===== config.mk =====
export PLATFORM = ihp-sg13g2
export DESIGN_NAME = ex_mem_buffer
export DESIGN_NICKNAME = d
export VERILOG_FILES = /design/src/rtl/ex_mem_buffer_pkg.sv /design/src/rtl/ex_mem_buffer_align.sv /design/src/rtl/ex_mem_buffer.sv
export SDC_FILE = /design/constraint.sdc
export NUM_CORES = 1
export LEC_CHECK = 0
export BUFFER_PORTS_ARGS = -buffer_cell sg13g2_buf_1
export CORE_UTILIZATION = 60
export CTS_BUF_LIST = sg13g2_buf_8
export DETAILED_ROUTE_END_ITERATION = 8
export GPL_ROUTABILITY_DRIVEN = 0
export PLACE_DENSITY = 0.95
export SLEW_MARGIN = 15
export SYNTH_ARGS = -nofsm -noshare
export SYNTH_HDL_FRONTEND = slang
export SYNTH_HIERARCHICAL = 1
export SYNTH_SLANG_ARGS = --single-unit

===== constraint.sdc =====
create_clock -name clk -period 1.55 [get_ports clk]
set_clock_uncertainty 0.05 [all_clocks]
set_input_delay 0.155 -clock clk [delete_from_list [all_inputs] [get_ports clk]]
set_output_delay 0.155 -clock clk [all_outputs]
set_load 0.005 [all_outputs]

===== src/rtl/ex_mem_buffer_pkg.sv =====
// rtl/ex_mem_buffer_pkg.sv - shared types and constants for the EX/MEM skid buffer
package ex_mem_buffer_pkg;

    typedef enum logic [1:0] {
        EMPTY = 2'd0,
        ONE   = 2'd1,
        FULL  = 2'd2
    } buf_state_e;

    typedef struct packed {
        logic [31:0] alu_result;
        logic [31:0] store_data;
        logic [4:0]  rd;
        logic        reg_wr;
        logic        mem_rd;
        logic        mem_wr;
        logic [2:0]  funct3;
        logic        misalign;
    } entry_t;

    // Access size encoded in funct3[1:0]
    localparam logic [1:0] SZ_BYTE = 2'd0;
    localparam logic [1:0] SZ_HALF = 2'd1;
    localparam logic [1:0] SZ_WORD = 2'd2;

    localparam entry_t ENTRY_ZERO = '0;

endpackage


===== src/rtl/ex_mem_buffer_align.sv =====
// rtl/ex_mem_buffer_align.sv - combinational address alignment check for loads/stores
module mem_align_check
    import ex_mem_buffer_pkg::*;
(
    input  logic [1:0] addr,
    input  logic [2:0] funct3,
    input  logic       mem_access,
    output logic       misalign
);

    // funct3[2] only selects sign extension, which does not affect alignment
    logic unused_funct3_msb;
    assign unused_funct3_msb = funct3[2];

    always_comb begin
        misalign = 1'b0;
        if (mem_access) begin
            case (funct3[1:0])
                SZ_BYTE: misalign = 1'b0;
                SZ_HALF: misalign = addr[0];
                SZ_WORD: misalign = |addr;
                default: misalign = 1'b1;
            endcase
        end
    end

endmodule


===== src/rtl/ex_mem_buffer.sv =====
// rtl/ex_mem_buffer.sv - 2-entry EX/MEM skid buffer; EX_MEM_FWD_EN adds forwarding outputs
module ex_mem_buffer
    import ex_mem_buffer_pkg::*;
(
    input  logic        clk,
    input  logic        reset,
    input  logic        ex_valid,
    output logic        ex_ready,
    input  logic [31:0] alu_result,
    input  logic [31:0] store_data,
    input  logic [4:0]  rd,
    input  logic        reg_wr,
    input  logic        mem_rd,
    input  logic        mem_wr,
    input  logic [2:0]  funct3,
    input  logic        flush,
    output logic        mem_valid,
    input  logic        mem_ready,
    output logic [31:0] m_alu_result,
    output logic [31:0] m_store_data,
    output logic [4:0]  m_rd,
    output logic        m_reg_wr,
    output logic        m_mem_rd,
    output logic        m_mem_wr,
    output logic [2:0]  m_funct3,
    output logic        m_misalign
`ifdef EX_MEM_FWD_EN
    ,
    output logic        fwd_valid,
    output logic [4:0]  fwd_rd,
    output logic [31:0] fwd_data
`endif
);

    buf_state_e state_q, state_d;
    entry_t     head_q, head_d;
    entry_t     skid_q, skid_d;
    entry_t     in_entry;
    logic       in_misalign;
    logic       accept;
    logic       pop;

    mem_align_check u_align (
        .addr       (alu_result[1:0]),
        .funct3     (funct3),
        .mem_access (mem_rd | mem_wr),
        .misalign   (in_misalign)
    );

    always_comb begin
        in_entry            = ENTRY_ZERO;
        in_entry.alu_result = alu_result;
        in_entry.store_data = store_data;
        in_entry.rd         = rd;
        in_entry.reg_wr     = reg_wr;
        in_entry.mem_rd     = mem_rd;
        in_entry.mem_wr     = mem_wr;
        in_entry.funct3     = funct3;
        in_entry.misalign   = in_misalign;
    end

    // ex_ready depends only on state_q so upstream never sees mem_ready combinationally
    assign ex_ready  = (state_q != FULL);
    assign mem_valid = (state_q != EMPTY);
    assign accept    = ex_valid & ex_ready;
    assign pop       = mem_valid & mem_ready;

    always_comb begin
        state_d = state_q;
        head_d  = head_q;
        skid_d  = skid_q;
        case (state_q)
            EMPTY: begin
                if (accept) begin
                    state_d = ONE;
                    head_d  = in_entry;
                end
            end
            ONE: begin
                if (accept && pop) begin
                    head_d = in_entry;
                end else if (accept) begin
                    state_d = FULL;
                    skid_d  = in_entry;
                end else if (pop) begin
                    state_d = EMPTY;
                end
            end
            FULL: begin
                if (pop) begin
                    state_d = ONE;
                    head_d  = skid_q;
                end
            end
            default: state_d = EMPTY;
        endcase
        // Flush wins over any accept or pop; stale entry contents are masked by mem_valid
        if (flush) begin
            state_d = EMPTY;
        end
    end

    always_ff @(posedge clk or negedge reset) begin
        if (!reset) begin
            state_q <= EMPTY;
            head_q  <= ENTRY_ZERO;
            skid_q  <= ENTRY_ZERO;
        end else begin
            state_q <= state_d;
            head_q  <= head_d;
            skid_q  <= skid_d;
        end
    end

    assign m_alu_result = head_q.alu_result;
    assign m_store_data = head_q.store_data;
    assign m_rd         = head_q.rd;
    assign m_reg_wr     = head_q.reg_wr;
    assign m_mem_rd     = head_q.mem_rd;
    assign m_mem_wr     = head_q.mem_wr;
    assign m_funct3     = head_q.funct3;
    assign m_misalign   = head_q.misalign;

`ifdef EX_MEM_FWD_EN
    assign fwd_valid = mem_valid & head_q.reg_wr & ~head_q.mem_rd & (head_q.rd != 5'd0);
    assign fwd_rd    = head_q.rd;
    assign fwd_data  = head_q.alu_result;
`endif

endmodule


==> results.cfg, run 1 <==
[routing]
ant_nets = 0
drtIter0Drc = 161
wl_per_cell_um = 32.5
drt_wl_total_um = 22700
dr.pass1.iters = 4
vias = 4212
drc = 0
vias_per_cell = 6.04

[floorplanning]
core_um2 = 20100
start_util_pct = 62.1
die_x_um = 179
dieArea_um2 = 32200
die_y_um = 179
tap_cells = 0
rows = 37
io_pins = 158

[pwr]
powerDensity_nw_per_um2 = 761
ir_drop_v = 0.0203
leakagePower_nw = 459
power.total_w = 0.0114

[worst_setup_path]
cp.arrival_ns = 1.52
cp-start-kind = register
critPathRequiredTime_ns = 1.67
path_max_fanout = 8
cp_slowest_cell = a21o_1
timing.rr.start = state_q[1]$_DFFE_PN0P_
critPathMaxStageDelay_ns = 0.24
r2r_cells = 6
crit_family = buffers and inverters
cp-endpoint = m_alu_result[26]$_DFFE_PN0P_
endpoint_kind = register
path_cells = nand2b_2 > a21oi_2 > a21o_1 > buf_4 > buf_2 > mux2_1
crit_cells = 6
cp_num_buf_inv = 2
setup.worst_path.class = reg2reg
cp-startpoint = state_q[1]$_DFFE_PN0P_
reg2reg_to = m_alu_result[26]$_DFFE_PN0P_
reg2reg_slack_ns = 0.15

[synth]
yosysTopAreaCellShare_pct = 60.3
yosysTopAreaCell = dfrbpq_1
ys_warn_count = 4
ys_ff_latch = 154
synthTopCellsByArea = dfrbpq_1, mux2_1, buf_8, buf_16, mux2_2
netlist_instances = 431
syn_area_per_cell_um2 = 29.0
seq_area_frac_synth_pct = 60.3
ys_types = 20
synth_area_um2 = 12500
synth_fp_nets = 511

[clock_network]
cts_max_level = 5
root_buffer = buf_8
clkTransAtPathRegs_ns = 0.03
cts_buffers = 49
cts.sinks = 154
clock_latency_ns = 0.29
holdBufCountCts = 2
cts_resized = 0
postCtsSetupBuffers = 0
cts_tree = done
cts_buffer_depth = 3

[sta]
worstMarginPinSlew_ns = 0.246
fin_crit_ns = 1.40
max_slew_margin_pct = 90.2
fin_crit_sh_pct = 90.2
setup_viol_count_final = 0
maxSlewViolCount = 0
drv_fanout = 1
fmax_mhz = 716
fin_setup_tns_ns = 0
rsz0062_at_grt = no
hold_violations = 0
setup_slack_ns = 0.153

[global_routing]
grt_max_degree = 17
grt_usage_pct = 9.47
overflow = 0
grt_pass1_wl_um = 34500
antenna_found_initial = 0
grt_pass1_vias = 4752

[placement]
dp_slack_ns = 0.124
post-dp-hpwl_um = 17200
io_buffers = 157

[run_status]
outcome = complete, but fails checks
violations = max-fanout violations

[final_layout]
n_antenna_cell = 0
area_delta_synth_final_pct = 19.8
mostFrequentLayoutCell = mux2_1
final_cell_mix = mux2_1, buf_1, dfrbpq_1
finalNetCount = 773
drive_above_1_share_pct = 11.3

[hold_path]
hold_class = in2reg

[run]
cap_violations = 0
state kept, by name, indices dropped and copies added (netlist names), 2 cells and up:
name,cells
m_store_data,32
m_alu_result,32
skid_q,76
m_funct3,3
m_rd,5
state_q,2
cells by family (layout without fill, tap and decap cells):
kind of cell | Yosys count | count (layout) | synth area share, %
DFF | 154 | 154 | 60.3
muxes | 228 | 228 | 33.1
and+or+nand+nor | 14 | 14 | 1.12
AOI/OAI and AO/OA | 6 | 6 | 0.551
buffers and inverters | 29 | 295 | 4.91
cells in the mapped netlist (all sizes together):
cell and instances:
inv 2, nor2 2, nor2b 1, a21oi 4
or2 3, nor3 2, o21ai 1, nand2 3
a21o 1, mux2 228, nand2b 3, buf 27
dfrbpq 154
per-layer routing:
layer / global-route usage, % / share of wire [%] / wire [um]
Metal5: 0 / 0 / 0
Metal3: 15.1 / 44 / 10000
Metal4: 0 / 1.4 / 321
Metal2: 23.7 / 54 / 12300
worst min-delay path by stage:
stage	slack, ns	startpoint	cells after the start	end
2_1_floorplan	0.16	flush	1	state_q[0]$_DFFE_PN0P_
3_3_place_gp	0.23	flush	2	state_q[0]$_DFFE_PN0P_
5_1_grt	0.002	store_data[31]	2	skid_q[43]$_DFFE_PN0P_
6_report	0.01	store_data[29]	2	skid_q[41]$_DFFE_PN0P_
4_1_cts	0.0002	store_data[13]	2	skid_q[25]$_DFFE_PN0P_
3_5_place_dp	0.24	flush	2	state_q[0]$_DFFE_PN0P_
report_power, final:
group | internal, W | switching (W) | total (W)
clock network | 0.00232 | 0.00119 | 0.00351
registers | 0.00644 | 0.000308 | 0.00675
logic | 0.000723 | 0.000429 | 0.00115
total | 0.00948 | 0.00193 | 0.0114
layout make-up:
type	count	area, um2
clock inverters	6	32.7
multi-input cells	248	4360
inverters	2	10.9
flip-flops and latches	154	7540
repair buffers	238	1900
clock buffers	49	1160
fillers	737	5140
stage by stage:
stage          hold slack (ns)  std cells  cell area, um2  util (%)
2_1_floorplan            0.161        431           12500         -
3_5_place_dp             0.237        633           13700      67.8
5_1_grt                0.00206        697           15000      74.5
4_1_cts               0.000244        690           14900      73.9
6_report                0.0147        697           15000      74.5
3_3_place_gp             0.232        633           13700      67.8
Power figures use the tool's default switching activity.
==> inputs of run 2 (changes only) <==
ABC_AREA = 1   (was default)
==> run 2 against run 1 <==
Net effect: the flow still finishes with violations (max-fanout violations); global-route usage rose by 1.7 points; first-iteration DRC count rose to 3.4 times the previous value; largest cell class unchanged; via count rose by 53%; critical endpoint is now m_store_data[16]$_DFFE_PN0P_; largest power group unchanged; sequential share of layout area fell by 3.6 points.
==> results.cfg, run 2 <==
[pwr]
ir_drop_v = 0.0105
power.total_w = 0.0122
powerDensity_nw_per_um2 = 758
leakagePower_nw = 433

[worst_setup_path]
reg2reg_to = m_store_data[16]$_DFFE_PN0P_
cp.arrival_ns = 1.58
path_max_fanout = 8
cp_slowest_cell = dfrbpq_1
cp_common_cell = buf_4
path_cells = inv_4 > nand2_1 > a22oi_1 > buf_4 > buf_4 > buf_1 > buf_4 > nor2_2 > a21oi_2
critPathMaxStageDelay_ns = 0.22
r2r_cells = 9
reg2reg_slack_ns = 0.10
cp-start-kind = register
timing.rr.start = state_q[0]$_DFFE_PN0P_
endpoint_kind = register
critPathRequiredTime_ns = 1.68
setup.worst_path.class = reg2reg

[floorplanning]
tap_cells = 0
core_um2 = 21000
die_x_um = 182
rows = 38
dieArea_um2 = 33000
die_y_um = 182
io_pins = 158
start_util_pct = 61.5

[global_routing]
grt_max_degree = 17
grt_usage_pct = 11.1
grt_pass1_vias = 6328
overflow = 0
antenna_found_initial = 0
grt_pass1_wl_um = 42400

[synth]
synth_area_um2 = 12900
syn_area_per_cell_um2 = 16.8
seq_area_frac_synth_pct = 58.3
yosysTopAreaCell = dfrbpq_1
synthTopCellsByArea = dfrbpq_1, a21oi_1, o21ai_1, nor2_1, nand2_1
ys_top_cells_by_count = dfrbpq_1, nor2_1, a21oi_1
synth_ff_type = dfrbpq_1
ys_types = 21
ys_ff_latch = 154
yosysTopAreaCellShare_pct = 58.3
netlist_instances = 769
yosysMostFrequentCell = dfrbpq_1
ys_warn_count = 4
synth_fp_nets = 849

[sta]
hold_violations = 0
fin_crit_sh_pct = 93.4
worstMarginPinSlew_ns = 0.237
max_slew_margin_pct = 90.5
drv_fanout = 1
rsz0062_at_grt = no
fmax_mhz = 691
maxSlewViolCount = 0
setup_viol_count_final = 0
fin_crit_ns = 1.45
fin_setup_tns_ns = 0
setup_slack_ns = 0.103

[final_layout]
area_delta_synth_final_pct = 25.0
finalNetCount = 1172
drive_above_1_share_pct = 9.40
regMostFlops = skid_q
final_cell_mix = buf_1, dfrbpq_1, nor2_1
finalNonFillerCells = 1096
mostFrequentLayoutCell = buf_1
n_antenna_cell = 0
fillers = 873
fin_util_pct = 76.8
largest_register_ffs = 76

[clock_network]
cts_max_level = 5
root_buffer = buf_8
postCtsSetupBuffers = 0
cts_tree = done
cts.sinks = 154
cts_buffers = 49
clkTransAtPathRegs_ns = 0.03
clock_latency_ns = 0.30
cts_buffer_depth = 3

[hold_path]
hold_class = in2reg
min_to = skid_q[59]$_DFFE_PN0P_
hold_path.startpoint = alu_result[15]
hold_depth = 3

[routing]
vias_per_cell = 5.87
drtIter0Drc = 550
wl_per_cell_um = 24.9
drc = 0
ant_nets = 0
dr.pass1.iters = 5
vias = 6431
drt_wl_total_um = 27200

[placement]
dp_slack_ns = 0.127
place_inst = 992
io_buffers = 157
post-dp-hpwl_um = 18800

[run_status]
violations = max-fanout violations
outcome = complete, but fails checks

[run]
cap_violations = 0
-- run 2: what timing repair did --
action / CTS / global route
hold buffers: 48 / 1
hold endpoints to repair: 48 / 1
setup endpoints to repair: 0 / 2
resized for setup: 0 / 1
-- run 2: per-stage QoR --
| stage | instance area [um2] | hold slack [ns] |
|---|---|---|
| 2_1_floorplan | 12900 | 0.202 |
| 6_report | 16200 | 0.0164 |
| 3_3_place_gp | 14200 | 0.229 |
| 3_5_place_dp | 14200 | 0.233 |
| 4_1_cts | 16100 | 0.00104 |
| 5_1_grt | 16200 | 0.00148 |
-- run 2: kinds of logic (layout without fill, tap and decap cells) --
kind of cell    Yosys count  after routing  share of synthesized area (%)
flops                   154            154                           58.3
buf+inv                 133            460                           10.3
compound gates          229            229                           16.6
simple gates            253            253                           14.8
-- run 2: how the worst max path moves through the flow --
stage / start / endpoint / slack [ns] / cells after the start
floorplan: state_q[0]$_DFFE_PN0P_ / m_store_data[19]$_DFFE_PN0P_ / 0.55 / 9
global placement: state_q[1]$_DFFE_PN0P_ / skid_q[15]$_DFFE_PN0P_ / 0.34 / 9
detailed placement: state_q[0]$_DFFE_PN0P_ / m_store_data[20]$_DFFE_PN0P_ / 0.13 / 9
CTS: state_q[0]$_DFFE_PN0P_ / m_store_data[16]$_DFFE_PN0P_ / 0.11 / 9
global route: state_q[1]$_DFFE_PN0P_ / skid_q[70]$_DFFE_PN0P_ / 0.02 / 9
finish: state_q[0]$_DFFE_PN0P_ / m_store_data[16]$_DFFE_PN0P_ / 0.10 / 9
-- run 2: where the power goes --
group          internal [W]  switching [W]  total, W
logic              0.000656       0.000898   0.00155
clock network       0.00232        0.00122   0.00354
registers           0.00677       0.000374   0.00715
-- run 2: routing by layer --
metal	routed length (um)	up-vias	track usage, %
Metal4	1610	4	1.05
Metal1	-	3253	-
Metal2	15100	2944	30.4
Metal5	14	-	0
Metal3	10500	230	15.0
-- run 2: final cells by class --
type / count / area, um2 / share of cell area (%)
sequential: 154 / 7540 / 46.7
multi-input combinational: 482 / 4060 / 25.1
timing repair buffer: 323 / 2910 / 18.0
clock buffer: 49 / 1160 / 7.15
inverter: 82 / 454 / 2.81
clock inverter: 6 / 32.7 / 0.202
-- run 2: critical path: cells and delay by family, from the launching register on --
kind                   cells  cell delay [ns]
AOI/OAI and AO/OA          2             0.22
buffers and inverters      5             0.67
DFF                        1             0.22
and+or+nand+nor            2             0.15
